==> src/rtl/lru_replace_ctrl_if.sv <==
// Cache-side port bundle of the LRU replacement controller: lookup results,
// the victim handshake, and fill completion.
interface lru_replace_ctrl_if #(
    parameter int SET           = 8,
    parameter int ASSOCIATIVITY = 4
) ();
    localparam int LRU_WIDTH = $clog2(ASSOCIATIVITY);
    localparam int IDX_WIDTH = $clog2(SET);

    logic                     req_valid;
    logic                     req_ready;
    logic [IDX_WIDTH-1:0]     req_index;
    logic [ASSOCIATIVITY-1:0] hit_vec;
    logic [ASSOCIATIVITY-1:0] valid_vec;
    logic                     victim_valid;
    logic [LRU_WIDTH-1:0]     victim_way;
    logic                     fill_done;

    // Cache control FSM side.
    modport master (
        output req_valid,
        output req_index,
        output hit_vec,
        output valid_vec,
        output fill_done,
        input  req_ready,
        input  victim_valid,
        input  victim_way
    );

    // Replacement controller side.
    modport slave (
        input  req_valid,
        input  req_index,
        input  hit_vec,
        input  valid_vec,
        input  fill_done,
        output req_ready,
        output victim_valid,
        output victim_way
    );
endinterface

==> src/rtl/lru_replace_ctrl.sv <==
// LRU replacement controller: turns lookup results into a victim choice,
// waits for the fill, then pulses the MRU update into the lru array.
module lru_replace_ctrl #(
    parameter int SET           = 8,
    parameter int ASSOCIATIVITY = 4,
    parameter int LRU_WIDTH     = $clog2(ASSOCIATIVITY),
    parameter int IDX_WIDTH     = $clog2(SET),
    parameter int CNT_WIDTH     = 16
) (
    input  logic                 clk,
    input  logic                 rst,
    lru_replace_ctrl_if.slave    bus,
    output logic [IDX_WIDTH-1:0] lru_index_out,
    output logic [LRU_WIDTH-1:0] mru_out,
    output logic                 load_lru_out,
    input  logic [LRU_WIDTH-1:0] lru_in,
    output logic                 multi_hit_err,
    output logic [CNT_WIDTH-1:0] hit_cnt,
    output logic [CNT_WIDTH-1:0] miss_cnt
);

    typedef enum logic [1:0] {
        ST_IDLE   = 2'd0,
        ST_LOOKUP = 2'd1,
        ST_VICTIM = 2'd2,
        ST_UPDATE = 2'd3
    } state_t;

    state_t state_reg;
    state_t state_next;

    logic [IDX_WIDTH-1:0]     index_reg;
    logic [LRU_WIDTH-1:0]     victim_reg;
    logic [LRU_WIDTH-1:0]     mru_reg;
    logic                     multi_reg;
    logic [CNT_WIDTH-1:0]     hit_cnt_reg;
    logic [CNT_WIDTH-1:0]     miss_cnt_reg;

    logic                     accept;
    logic                     is_hit;
    logic                     set_full;
    logic                     hit_multi;
    logic [ASSOCIATIVITY-1:0] free_vec;
    logic [ASSOCIATIVITY-1:0] hit_first;
    logic [ASSOCIATIVITY-1:0] free_first;
    logic [LRU_WIDTH-1:0]     hit_way;
    logic [LRU_WIDTH-1:0]     free_way;

    assign accept    = bus.req_valid && (state_reg == ST_IDLE);
    assign is_hit    = |bus.hit_vec;
    assign set_full  = &bus.valid_vec;
    assign free_vec  = ~bus.valid_vec;
    // Clearing the lowest set bit leaves something only if two or more were set.
    assign hit_multi = (bus.hit_vec & (bus.hit_vec - ASSOCIATIVITY'(1))) != '0;

    // Isolate the lowest set bit of the hit and free vectors.
    genvar gi;
    generate
        for (gi = 0; gi < ASSOCIATIVITY; gi++) begin : g_first
            if (gi == 0) begin : g_lsb
                assign hit_first[gi]  = bus.hit_vec[gi];
                assign free_first[gi] = free_vec[gi];
            end else begin : g_upper
                assign hit_first[gi]  = bus.hit_vec[gi] & ~(|bus.hit_vec[gi-1:0]);
                assign free_first[gi] = free_vec[gi] & ~(|free_vec[gi-1:0]);
            end
        end
    endgenerate

    // One-hot to binary; at most one bit of each *_first vector is set.
    always_comb begin
        hit_way  = '0;
        free_way = '0;
        for (int i = 0; i < ASSOCIATIVITY; i++) begin
            if (hit_first[i]) begin
                hit_way = hit_way | LRU_WIDTH'(i);
            end
            if (free_first[i]) begin
                free_way = free_way | LRU_WIDTH'(i);
            end
        end
    end

    always_ff @(posedge clk or posedge rst) begin
        if (rst) begin
            state_reg <= ST_IDLE;
        end else begin
            state_reg <= state_next;
        end
    end

    always_comb begin
        state_next = state_reg;
        case (state_reg)
            ST_IDLE: begin
                if (accept) begin
                    if (is_hit) begin
                        state_next = ST_UPDATE;
                    end else if (set_full) begin
                        state_next = ST_LOOKUP;
                    end else begin
                        state_next = ST_VICTIM;
                    end
                end
            end
            ST_LOOKUP: state_next = ST_VICTIM;
            ST_VICTIM: begin
                if (bus.fill_done) begin
                    state_next = ST_UPDATE;
                end
            end
            ST_UPDATE: state_next = ST_IDLE;
            default:   state_next = ST_IDLE;
        endcase
    end

    // Request capture and way selection. lru_in is the lru array's read of
    // index_reg, which has settled by the LOOKUP cycle.
    always_ff @(posedge clk or posedge rst) begin
        if (rst) begin
            index_reg  <= '0;
            victim_reg <= '0;
            mru_reg    <= '0;
        end else begin
            if (accept) begin
                index_reg <= bus.req_index;
                if (is_hit) begin
                    mru_reg <= hit_way;
                end else if (!set_full) begin
                    victim_reg <= free_way;
                end
            end
            if (state_reg == ST_LOOKUP) begin
                victim_reg <= lru_in;
            end
            if ((state_reg == ST_VICTIM) && bus.fill_done) begin
                mru_reg <= victim_reg;
            end
        end
    end

    // Performance counters stick at all-ones instead of wrapping.
    always_ff @(posedge clk or posedge rst) begin
        if (rst) begin
            hit_cnt_reg  <= '0;
            miss_cnt_reg <= '0;
            multi_reg    <= 1'b0;
        end else if (accept) begin
            if (is_hit) begin
                if (hit_cnt_reg != '1) begin
                    hit_cnt_reg <= hit_cnt_reg + CNT_WIDTH'(1);
                end
                if (hit_multi) begin
                    multi_reg <= 1'b1;
                end
            end else if (miss_cnt_reg != '1) begin
                miss_cnt_reg <= miss_cnt_reg + CNT_WIDTH'(1);
            end
        end
    end

    // Strobes decode straight from the state register so reset clears them
    // at once and can never leave a load pulse behind.
    assign bus.req_ready    = (state_reg == ST_IDLE);
    assign bus.victim_valid = (state_reg == ST_VICTIM);
    assign bus.victim_way   = victim_reg;
    assign load_lru_out     = (state_reg == ST_UPDATE);
    assign mru_out          = mru_reg;
    assign lru_index_out    = index_reg;
    assign multi_hit_err    = multi_reg;
    assign hit_cnt          = hit_cnt_reg;
    assign miss_cnt         = miss_cnt_reg;

    a_load_single: assert property (@(posedge clk) disable iff (rst)
        load_lru_out |=> !load_lru_out);

    a_lookup_one_cycle: assert property (@(posedge clk) disable iff (rst)
        (state_reg == ST_LOOKUP) |=> (state_reg == ST_VICTIM));

    a_victim_stable: assert property (@(posedge clk) disable iff (rst)
        (bus.victim_valid && !bus.fill_done) |=> (bus.victim_valid && $stable(bus.victim_way)));

endmodule

==> src/flat_wrapper.sv <==
// flat-port wrapper written by rule: the top's interface ports become plain ports
module lru_replace_ctrl_flat 
#(
    parameter int SET           = 8,
    parameter int ASSOCIATIVITY = 4,
    parameter int LRU_WIDTH     = $clog2(ASSOCIATIVITY),
    parameter int IDX_WIDTH     = $clog2(SET),
    parameter int CNT_WIDTH     = 16
)
  (clk, rst, lru_index_out, mru_out, load_lru_out, lru_in, multi_hit_err, hit_cnt, miss_cnt, bus_req_valid, bus_req_index, bus_hit_vec, bus_valid_vec, bus_fill_done, bus_req_ready, bus_victim_valid, bus_victim_way);
  lru_replace_ctrl_if #(.SET(SET), .ASSOCIATIVITY(ASSOCIATIVITY)) bus_i ();
  input  logic clk;
  input  logic rst;
  output logic [IDX_WIDTH-1:0] lru_index_out;
  output logic [LRU_WIDTH-1:0] mru_out;
  output logic load_lru_out;
  input  logic [LRU_WIDTH-1:0] lru_in;
  output logic multi_hit_err;
  output logic [CNT_WIDTH-1:0] hit_cnt;
  output logic [CNT_WIDTH-1:0] miss_cnt;
  input wire logic [$bits(bus_i.req_valid)-1:0] bus_req_valid;
  input wire logic [$bits(bus_i.req_index)-1:0] bus_req_index;
  input wire logic [$bits(bus_i.hit_vec)-1:0] bus_hit_vec;
  input wire logic [$bits(bus_i.valid_vec)-1:0] bus_valid_vec;
  input wire logic [$bits(bus_i.fill_done)-1:0] bus_fill_done;
  output wire logic [$bits(bus_i.req_ready)-1:0] bus_req_ready;
  output wire logic [$bits(bus_i.victim_valid)-1:0] bus_victim_valid;
  output wire logic [$bits(bus_i.victim_way)-1:0] bus_victim_way;
  assign bus_i.req_valid = bus_req_valid;
  assign bus_i.req_index = bus_req_index;
  assign bus_i.hit_vec = bus_hit_vec;
  assign bus_i.valid_vec = bus_valid_vec;
  assign bus_i.fill_done = bus_fill_done;
  assign bus_req_ready = bus_i.req_ready;
  assign bus_victim_valid = bus_i.victim_valid;
  assign bus_victim_way = bus_i.victim_way;
  lru_replace_ctrl #(.SET(SET), .ASSOCIATIVITY(ASSOCIATIVITY), .LRU_WIDTH(LRU_WIDTH), .IDX_WIDTH(IDX_WIDTH), .CNT_WIDTH(CNT_WIDTH)) u_core (.clk(clk), .rst(rst), .bus(bus_i), .lru_index_out(lru_index_out), .mru_out(mru_out), .load_lru_out(load_lru_out), .lru_in(lru_in), .multi_hit_err(multi_hit_err), .hit_cnt(hit_cnt), .miss_cnt(miss_cnt));
endmodule
==> config.mk <==
export PLATFORM = asap7
export DESIGN_NAME = lru_replace_ctrl_flat
export DESIGN_NICKNAME = d
export VERILOG_FILES = /design/src/rtl/lru_replace_ctrl_if.sv /design/src/rtl/lru_replace_ctrl.sv /design/src/flat_wrapper.sv
export SDC_FILE = /design/constraint.sdc
export NUM_CORES = 1
export LEC_CHECK = 0
export BUFFER_PORTS_ARGS = -buffer_cell BUFx2_ASAP7_75t_R
export CAP_MARGIN = 20
export CORE_ASPECT_RATIO = 0.9
export CORE_MARGIN = 1
export CORE_UTILIZATION = 40
export CORNER = WC
export CTS_BUF_LIST = BUFx4_ASAP7_75t_R BUFx8_ASAP7_75t_R
export CTS_CLUSTER_DIAMETER = 25
export DETAILED_ROUTE_END_ITERATION = 16
export GPL_TIMING_DRIVEN = 0
export HOLD_SLACK_MARGIN = 12.0
export PLACE_DENSITY = 0.65
export SYNTH_ARGS = -nofsm -noshare
export SYNTH_HDL_FRONTEND = slang
export SYNTH_SLANG_ARGS = --single-unit
==> constraint.sdc <==
# times in ps, capacitances in fF
create_clock -name clk -period 540 [get_ports clk]
set_input_delay 27 -clock clk [delete_from_list [all_inputs] [get_ports clk]]
set_output_delay 27 -clock clk [all_outputs]
set_load 3 [all_outputs]
==> summary.md, run 1 <==
| Metric | Value |
|---|---|
| Status | `completed` |
| DR iter-0 viols | `53` |
| Critical-path maximum fanout | `7` |
| Number of clock sinks | `42` |
| CP startpoint kind | `register` |
| Cts repair resizes | `0` |
| Share of cells above drive strength 1 | `0.4058` |
| DR pass1 iterations | `4` |
| Yosys warns | `1` |
| Die W | `about 12 µm` |
| Most common cell after layout, fill and taps aside | `BUFx2` |
| Post-DP HPWL | `447.6 µm` |
| IO buf count | `59` |
| CTS Buf Count | `5` |
| Worst-path cell chain | `OR4x2 -> OR3x1 -> OR4x1 -> OR4x1 -> XNOR2x1` |
| Max Fclk | `approximately 2.0 GHz` |
| P per Cell Area | `~5700 nW/µm²` |
| Die height | `10.56 µm` |
| M2 wire length | `236 µm` |
| Pin slew with the least headroom to its limit | `between 90 and 100 ps` |
| Worst path slowest cell | `DFFASRHQNx1` |
| Final nets | `about 360` |
| Slew HR | `0.7049` |
| Ys async rst share | `1.000` |
| Clock-pin slew on the worst setup and hold paths | `around 37 ps` |
| Worst vdd ir | `approximately 1700 µV` |
| Area of the die | `around 120 µm²` |
| Cell family with most CP delay | `simple AND/OR/NAND/NOR gates` |
| CP max stage delay | `around 120 ps` |
| Antenna fix cells | `0` |
| CP required | `a little under 600 ps` |
| Setup TNS | `0 ps` |
| CTS max path bufs | `2` |
| WL final | `around 560 µm` |
| Seq/Total Area, Yosys | `0.4886` |
| Total leakage power | `approximately 450 nW` |
| CP Buf/Inv Count | `0` |
| Tcrit/Tclk final | `0.9172` |
| WS Path Type | `register to register` |
| DRC | `0` |
| DR WL M4 | `about 37 µm` |
| Row count | `31` |
| FILL cells | `460` |
| Largest net degree at the start of global routing | `21` |
| Count of state elements after synthesis | `42` |
| TritonCTS clock tree | `built` |
| Final hold violations | `0` |
| M3 wire len | `264 µm` |
| Final Slew Violations | `0` |
| Maxcap violations | `0` |
| Setup Viol. Count Final | `0` |
| H-Tree Level Count | `2` |
| Synth-to-layout area growth | `31.01%` |
| Vias in the first global route | `approximately 2200` |
| Post-route ant nets | `0` |
| HP Class | `primary input to register` |
| Commonest cells after routing, fill and taps aside | `BUFx2 (74), INVx1 (48), DFFASRHQNx1 (42), TIEHIx1 (42), OR3x1 (21)` |
| Global-route wire length before repair | `approximately 970 µm` |
| Skew final | `around 5 ps` |
| Total power | `244.5 µW` |
| CP Data Arrival Time | `548 ps` |
| Post-DR wirelength/cell | `around 1.4 µm` |
| Netlist cell types | `29` |
| Via count | `between 2000 and 2500` |
| Unrepaired setup endpoints after global routing | `false` |
| Crit path top cell by count | `OR4x1` |
| Core box area | `79.10 µm²` |
| Critical Path Sink Type | `register` |
| Clk root buf | `BUFx4` |
| Worst-Skew Late Latency | `about 81 ps` |
| Initial core utilization | `0.4120` |
| Top FF cell, synth | `DFFASRHQNx1` |
| Mapped Cells | `approximately 220` |
| Period minus WS final | `495.3 ps` |
| Final Wtd Congestion | `around 0.52` |
| # IOs | `60` |
| Mapped Area | `approximately 33 µm²` |
| Grt ovf | `0` |
| Avg Cell Area, Syn | `approximately 0.15 µm²` |
| Number of vias per cell | `between 5 and 6` |
| Total global-route track usage | `0.06036` |
[worst min-delay path, cell delays in order]
cell and delay, ps:
BUFx2 27, OA21x2 32, AO21x1 23, AOI21x1 13
[cells in the mapped netlist, types with 6 or more instances]
library cell	n	area (µm²)
INVx1	49	2.143
DFFASRHQNx1	42	15.92
OR3x1	21	1.837
XNOR2x2	15	2.406
OAI21x1	12	1.400
OA21x2	10	1.021
AND2x2	9	0.7873
NOR2x1	9	0.7873
OR2x2	7	0.6124
OR4x1	7	0.7144
AOI21x1	6	0.6998
[final timing paths]
kind / from / endpoint / slack (ps) / cells after the start
hold / removal: bus_hit_vec[0] / u_core.mru_out[1] / 15 / 4
max in group asynchronous: rst / u_core.miss_cnt[13] / 466 / 5
min in group asynchronous: rst / u_core.miss_cnt[3] / 32 / 5
setup reg to reg: u_core.hit_cnt[1] / u_core.hit_cnt[13] / 45 / 5
hold reg to reg: u_core.miss_cnt[15] / u_core.miss_cnt[15] / 89 / 1
setup / recovery: u_core.hit_cnt[1] / u_core.hit_cnt[13] / 45 / 5
[kinds of logic (layout without fill, tap and decap cells)]
family,count (synthesis),count (layout),share of synthesized area
XOR/XNOR,20,20,0.1007
AND/OR/NAND/NOR,69,69,0.2027
adder cells (fa/ha/maj),1,1,0.004027
flip-flops,42,42,0.4886
other,1,42,0.001342
buffers and inverters,54,136,0.08367
AO/OA/AOI/OAI,35,35,0.1190
[metal layers]
layer,global-route usage,part of all wire,up-vias
M2,0.1364,0.42,1248
M6,0,0,0
M1,-,-,905
M5,0.02529,0.048,0
M4,0.01956,0.066,34
M7,0,0,-
M3,0.1154,0.47,102
[report_power, final]
group          total (mW)  internal, mW  switching [mW]
clock network      0.0425        0.0191          0.0234
logic               0.105        0.0508          0.0536
registers          0.0973        0.0838          0.0134
[stage by stage]
step                area (µm²)  setup slack [ps]  std cells  hold slack, ps  utilization
floorplan                34.38             68.84        263           28.54            -
global placement         40.49             49.00        384           64.99       0.5119
detailed placement       40.91             47.09        386           53.35       0.5172
CTS                      42.69             43.62        407           12.50       0.5397
global route             42.69             27.88        407           13.20       0.5397
finish                   42.69             44.71        407           14.83       0.5397
[area by class of cell]
cell class                      count  area (µm²)  share of cell area
Clock inverter                      2      0.1458            0.003415
Sequential cell                    42       15.92              0.3730
Multi-Input combinational cell    125       13.89              0.3255
Clock buffer                        6      0.6853             0.01605
Buffer                              5      0.5832             0.01366
Tie cell                           42       1.837             0.04303
Timing Repair Buffer               74       5.657              0.1325
Inverter                           49       2.158             0.05055
Tap cell                           62       1.808             0.04235
[what timing repair did]
| item | in CTS | in global routing |
|---|---|---|
| hold endpoints to repair | 31 | 0 |
| setup buffers | 0 | 0 |
| hold buffers | 13 | 0 |
No activity file was read; power rests on OpenSTA's default activity.
==> inputs of run 2 (changes only) <==
--- a/config.mk
+++ b/config.mk
@@ -14,7 +14,6 @@
 export CTS_BUF_LIST = BUFx4_ASAP7_75t_R BUFx8_ASAP7_75t_R
 export CTS_CLUSTER_DIAMETER = 25
 export DETAILED_ROUTE_END_ITERATION = 16
-export GPL_TIMING_DRIVEN = 0
 export HOLD_SLACK_MARGIN = 12.0
 export PLACE_DENSITY = 0.65
 export SYNTH_ARGS = -nofsm -noshare
==> run 2 against run 1 <==
Compared with the run above: die area is the same; critical path depth stayed put; via count fell by 2.7%; final cell count shrank 1.5%; cell area is 2.2% lower; worst hold slack improved by 2.5 ps.
==> summary.md, run 2 (same netlist as run 1, synthesis figures left out) <==
| Metric | Value |
|---|---|
| Status | `completed` |
| DR WL M4 | `43 µm (+16%)` |
| Clock-pin slew on the worst setup and hold paths | `33 ps (-3 ps)` |
| Final Slew Violations | `0 (unchanged)` |
| Synth-to-layout area growth | `28.19%` |
| Worst R2R Path Depth | `5 (unchanged)` |
| Maxcap violations | `0 (unchanged)` |
| Worst vdd ir | `2421 µV (+44%)` |
| CP Data Arrival Time | `529 ps (-19 ps)` |
| Post-DR wirelength/cell | `1.434 µm (+3.5%)` |
| Unrepaired setup endpoints after global routing | `false` |
| Number of vias per cell | `5.556 (-1.2%)` |
| DR iter-0 viols | `50 (-5.7%)` |
| WL final | `575 µm (+2.0%)` |
| Final nets | `357 (-1.1%)` |
| Final hold violations | `0 (unchanged)` |
| Most common cell after layout, fill and taps aside | `BUFx2` |
| M2 wire length | `231 µm (-2.1%)` |
| Total leakage power | `424.7 nW (-4.7%)` |
| Finished layout cell area | `41.77 µm² (-2.2%)` |
| Tcrit/Tclk final | `0.8864 (-0.03085)` |
| Postcts setup bufs | `0 (unchanged)` |
| HP Class | `primary input to register` |
| Setup TNS | `0 ps (unchanged)` |
| Via count | `2228 (-2.7%)` |
| M3 GRT Util | `0.1216 (+0.006143)` |
| Worst-Skew Late Latency | `79 ps (-2 ps)` |
| Period minus WS final | `478.6 ps (-16.66 ps)` |
| Share of cells above drive strength 1 | `0.3953 (-0.01052)` |
| DRC | `0 (unchanged)` |
| Cts repair resizes | `0 (unchanged)` |
| DR pass1 iterations | `3 (-1)` |
| Area of the die | `121.6 µm² (unchanged)` |
| Clk root buf | `BUFx4` |
| H-Tree Level Count | `2 (unchanged)` |
| Commonest cells after routing, fill and taps aside | `BUFx2 (75), INVx1 (48), DFFASRHQNx1 (42), TIEHIx1 (42), OR3x1 (21)` |
| Number of clock sinks | `42 (unchanged)` |
| CP startpoint kind | `register` |
| Critical Path Start | `u_core.hit_cnt[3]` |
| P per Cell Area | `5703 nW/µm² (-0.43%)` |
| TritonCTS clock tree | `built` |
| Grt ovf | `0 (unchanged)` |
| Core box area | `79.10 µm² (unchanged)` |
| Row count | `31 (unchanged)` |
| IO buf count | `59 (unchanged)` |
| Hold buffer count at CTS | `11 (-2)` |
| Final setup margin | `61.37 ps (+16.66 ps)` |
| Routing usage on M4 | `0.02315 (+0.003587)` |
| Pre-CTS setup slack | `63.82 ps (+16.74 ps)` |
| Global-route wire length before repair | `998 µm (+2.9%)` |
| Post-DP HPWL | `451 µm (+0.76%)` |
| Min Hold Slack | `17.32 ps (+2.491 ps)` |
| Hold path depth | `4 (unchanged)` |
| M3 wire len | `271 µm (+2.7%)` |
| Setup Viol. Count Final | `0 (unchanged)` |
| Total global-route track usage | `0.06207 (+0.001706)` |
| Slew HR | `0.3620 (-0.3429)` |
| Global routing usage on M2 | `0.1378 (+0.001376)` |
| Post-route ant nets | `0 (unchanged)` |
| Worst R2R Setup Slack | `61 ps (+17 ps)` |
| # IOs | `60 (unchanged)` |
| CP required | `590 ps (-2 ps)` |
| Worst flop-to-flop path endpoint | `u_core.hit_cnt[13]` |
| Initial core utilization | `0.4120 (unchanged)` |
| Pin slew with the least headroom to its limit | `204.2 ps (+109.7 ps)` |
| Critical Path Sink Type | `register` |
| Max Fclk | `2.089 GHz (+3.5%)` |
| Die height | `10.56 µm (unchanged)` |
| Skew final | `5.149 ps (+0.2475 ps)` |
| Die W | `11.51 µm (unchanged)` |
| Total power | `238.2 µW (-2.6%)` |
| Critical-path maximum fanout | `7 (unchanged)` |
| CTS max path bufs | `2 (unchanged)` |
| Final Wtd Congestion | `0.5374 (+2.4%)` |
| Most used routing layer | `M2` |
| Critical R2R Launch | `u_core.hit_cnt[3]` |
| Largest net degree at the start of global routing | `32 (+52%)` |
| Worst Hold Path EP | `u_core.mru_out[1]` |
| CTS Buf Count | `5 (unchanged)` |
| Antenna fix cells | `0 (unchanged)` |
| Hold Startpoint | `bus_hit_vec[1]` |
| Placement Cell Area | `40.28 µm² (-1.5%)` |
| Vias in the first global route | `2266 (+1.3%)` |
| WS Path Type | `register to register` |
==> run 2: changes by cell type in the layout (fill, tap and decap cells not counted), sizes merged <==
cell  change
BUF       -4
INV       -2
==> run 2: report_power, final <==
part	total [mW]	internal [mW]	switching, mW
logic	0.102	0.0483	0.0531
registers	0.0980	0.0839	0.0140
clock network	0.0385	0.0180	0.0205
total	0.238	0.150	0.0876
==> run 2: layer usage <==
metal	vias to the layer above	part of all wire
M1	894	-
M2	1208	0.40
M3	95	0.47
M4	31	0.075
M5	0	0.049
M6	0	0
M7	-	0
==> run 2: cell type report <==
cell class / instances / area, µm²
Inverter: 49 / 2.158
Timing Repair Buffer: 75 / 5.468
Fill cell: 482 / 37.32
Clock buffer: 6 / 0.6853
Tie cell: 42 / 1.837
Tap cell: 62 / 1.808
Sequential cell: 42 / 15.92
Multi-Input combinational cell: 125 / 13.89
==> run 2: worst max-delay path by stage <==
stage / cells past startpoint / end
after floorplan: 5 / u_core.hit_cnt[13]
after global placement: 5 / u_core.hit_cnt[13]
after detailed placement: 5 / u_core.hit_cnt[13]
after CTS: 5 / u_core.hit_cnt[13]
after global routing: 5 / u_core.hit_cnt[5]
final: 5 / u_core.hit_cnt[13]
==> run 2: per-stage QoR <==
step | std cells | util
after floorplan | 263 | -
after global placement | 384 | 0.5093
after detailed placement | 384 | 0.5093
after CTS | 401 | 0.5281
after global routing | 401 | 0.5281
final | 401 | 0.5281
==> run 2: critical path: stages, from the launching register on <==
cell         delay, ps
DFFASRHQNx1        110
OR4x2               94
OR3x1               66
OR4x1               86
OR4x1               72
XNOR2x1             20
==> inputs of run 3 (changes only) <==
--- a/config.mk
+++ b/config.mk
@@ -7,7 +7,7 @@
 export LEC_CHECK = 0
 export BUFFER_PORTS_ARGS = -buffer_cell BUFx2_ASAP7_75t_R
 export CAP_MARGIN = 20
-export CORE_ASPECT_RATIO = 0.9
+export CORE_ASPECT_RATIO = 0.8
 export CORE_MARGIN = 1
 export CORE_UTILIZATION = 40
 export CORNER = WC
==> run 3 against run 2 <==
Compared with the run above: global-route usage grew 0.26 points; critical endpoint is now u_core.hit_cnt[5]; combinational power is essentially flat; total power grew 2.2%; critical path type unchanged.
==> summary.md, run 3 (same netlist as run 1, synthesis figures left out) <==
| Metric | Value |
|---|---|
| Status | `completed` |
| Number of clock sinks | `42 (unchanged)` |
| M2 wire length | `268 µm (+16%)` |
| IO buf count | `59 (unchanged)` |
| Pin slew with the least headroom to its limit | `185.0 ps (-19.19 ps)` |
| Largest net degree at the start of global routing | `28 (-13%)` |
| M3 wire len | `266 µm (-1.8%)` |
| Worst vdd ir | `2295 µV (-5.2%)` |
| DR WL M4 | `49 µm (+14%)` |
| WS Path Type | `register to register` |
| Final hold violations | `0 (unchanged)` |
| Worst-path cell chain | `OR4x2 -> OR3x1 -> OAI21x1 -> NOR3x1 -> XNOR2x2` |
| Vias in the first global route | `2213 (-2.3%)` |
| DR pass1 iterations | `2 (-1)` |
| Final Slew Violations | `0 (unchanged)` |
| Skew final | `5.017 ps (-0.1316 ps)` |
| Post-DP HPWL | `472.4 µm (+4.7%)` |
| CP Data Arrival Time | `552 ps (+23 ps)` |
| Area of the die | `121.8 µm² (+0.14%)` |
| FILL cells | `450 (-6.6%)` |
| Most common cell after layout, fill and taps aside | `BUFx2` |
| H-Tree Level Count | `2 (unchanged)` |
| Period minus WS final | `496.0 ps (+17.42 ps)` |
| Die height | `10.07 µm (-4.6%)` |
| Clk root buf | `BUFx4` |
| Share of cells above drive strength 1 | `0.3971 (+0.001779)` |
| CP Buf/Inv Count | `0 (unchanged)` |
| Sw frac | `0.3708 (+0.003258)` |
| Worst path slowest cell | `DFFASRHQNx1` |
| CP startpoint kind | `register` |
| Pre-CTS setup slack | `48.60 ps (-15.22 ps)` |
| Seq pwr share | `0.401 (-0.010)` |
| P per Cell Area | `5833 nW/µm² (+2.3%)` |
| WL final | `612 µm (+6.4%)` |
| Maxcap violations | `0 (unchanged)` |
| Worst-Skew Late Latency | `81 ps (+2 ps)` |
| Number of vias per cell | `5.781 (+4.1%)` |
| HP Class | `primary input to async pin` |
| Worst flop-to-flop path endpoint | `u_core.hit_cnt[5]` |
| Total global-route track usage | `0.06470 (+0.002633)` |
| Final Wtd Congestion | `0.5535 (+3.0%)` |
| Grt ovf | `0 (unchanged)` |
| Comb pwr share | `0.419 (-0.008)` |
| Core box area | `78.64 µm² (-0.57%)` |
| Global-route wire length before repair | `1043 µm (+4.5%)` |
| Final nets | `356 (-0.28%)` |
| Setup Viol. Count Final | `0 (unchanged)` |
| Row count | `29 (-6.5%)` |
| Setup TNS | `0 ps (unchanged)` |
| Slew HR | `0.4220 (+0.05998)` |
| Post-DR wirelength/cell | `1.538 µm (+7.2%)` |
| Internal power | `152.8 µW (+1.7%)` |
| Critical-path maximum fanout | `11 (+4)` |
| Top sig layer | `M5` |
| DRC | `0 (unchanged)` |
| TritonCTS clock tree | `built` |
| Worst R2R Path Depth | `5 (unchanged)` |
| Initial core utilization | `0.4143 (+0.002368)` |
| Final setup margin | `43.95 ps (-17.42 ps)` |
| DR iter-0 viols | `73 (+46%)` |
| Total leakage power | `425.8 nW (+0.25%)` |
| Tcrit/Tclk final | `0.9186 (+0.03225)` |
| Via count | `2301 (+3.3%)` |
| Antenna fix cells | `0 (unchanged)` |
| Post-route ant nets | `0 (unchanged)` |
| Max Fclk | `2.016 GHz (-3.5%)` |
| CP required | `596 ps (+6 ps)` |
| Clock-pin slew on the worst setup and hold paths | `37 ps (+4 ps)` |
| CTS max path bufs | `2 (unchanged)` |
| Cell family with most CP delay | `simple AND/OR/NAND/NOR gates` |
| # IOs | `60 (unchanged)` |
| Synth-to-layout area growth | `28.10% (about the same)` |
| Critical Path Sink Type | `register` |
| Die W | `12.09 µm (+5.0%)` |
| Postcts setup bufs | `0 (unchanged)` |
| Commonest cells after routing, fill and taps aside | `BUFx2 (74), INVx1 (48), DFFASRHQNx1 (42), TIEHIx1 (42), OR3x1 (21)` |
| Net load switching power | `90.27 µW (+3.1%)` |
| Worst R2R Setup Slack | `44 ps (-17 ps)` |
| CTS Buf Count | `5 (unchanged)` |
| Clk pwr share | `0.180 (+0.018)` |
| Critical R2R Launch | `u_core.hit_cnt[3]` |
| CP max stage delay | `111 ps (about the same)` |
| Unrepaired setup endpoints after global routing | `false` |
==> run 3: cell types whose count changed in the layout (fill, tap and decap cells not counted), sizes merged <==
cell | before | now
INV | 49 | 50
==> run 3: timing repair <==
item	CTS	global route
hold buffers	11	0
hold endpoints to repair	34	0
gates resized for setup	0	0
setup endpoints to repair	0	0
==> run 3: worst max-delay path by stage <==
stage | from | endpoint | slack (ps) | depth (start not counted)
CTS | u_core.hit_cnt[3] | u_core.hit_cnt[5] | 48 | 5
finish | u_core.hit_cnt[3] | u_core.hit_cnt[5] | 44 | 5
floorplan | u_core.hit_cnt[1] | u_core.hit_cnt[13] | 69 | 5
detailed placement | u_core.hit_cnt[3] | u_core.hit_cnt[5] | 49 | 5
global route | u_core.hit_cnt[3] | u_core.hit_cnt[5] | 26 | 5
global placement | u_core.hit_cnt[3] | u_core.hit_cnt[5] | 58 | 5
==> run 3: worst reg2reg max path: stages, from the launching register on <==
cell and delay (ps):
DFFASRHQNx1 111, OR4x2 95, OR3x1 68, OAI21x1 80
NOR3x1 65, XNOR2x2 54
==> run 3: power by group through the flow <==
stage          combinational (mW)  clock (mW)  sequential, mW
2_1_floorplan              0.0780           0          0.0974
3_3_place_gp                0.102           0          0.0995
3_5_place_dp                0.102           0          0.0997
4_1_cts                     0.103      0.0445          0.0979
5_1_grt                     0.108      0.0470          0.0990
6_report                    0.102      0.0437          0.0977
==> run 3: stage by stage <==
stage               instance area (µm²)  total power [mW]  hold slack, ps  cells  utilization
global route                      41.74            0.2541           14.65    398       0.5308
finish                            41.74            0.2435           11.76    398       0.5308
global placement                  40.10            0.2011           67.26    379       0.5098
floorplan                         34.38            0.1754           28.54    263            -
detailed placement                40.10            0.2017           67.58    379       0.5098
CTS                               41.74            0.2458           13.04    398       0.5308
==> run 3: layout make-up <==
class                   instances  area, µm²  share of cell area
clock buffers                   7     0.7873             0.01886
well taps                      58      1.691             0.04052
tie cells                      42      1.837             0.04401
flip-flops and latches         42      15.92              0.3814
multi-input cells             125      13.89              0.3329
repair buffers                 74      5.395              0.1292
clock inverters                 1    0.05832            0.001397
inverters                      49      2.158             0.05169
==> run 3: per-layer routing <==
| metal | up-vias | GRT usage |
|---|---|---|
| M1 | 893 | - |
| M2 | 1258 | 0.1576 |
| M3 | 119 | 0.1132 |
| M4 | 31 | 0.02456 |
| M5 | 0 | 0.02376 |
| M6 | 0 | 0 |
| M7 | - | 0 |
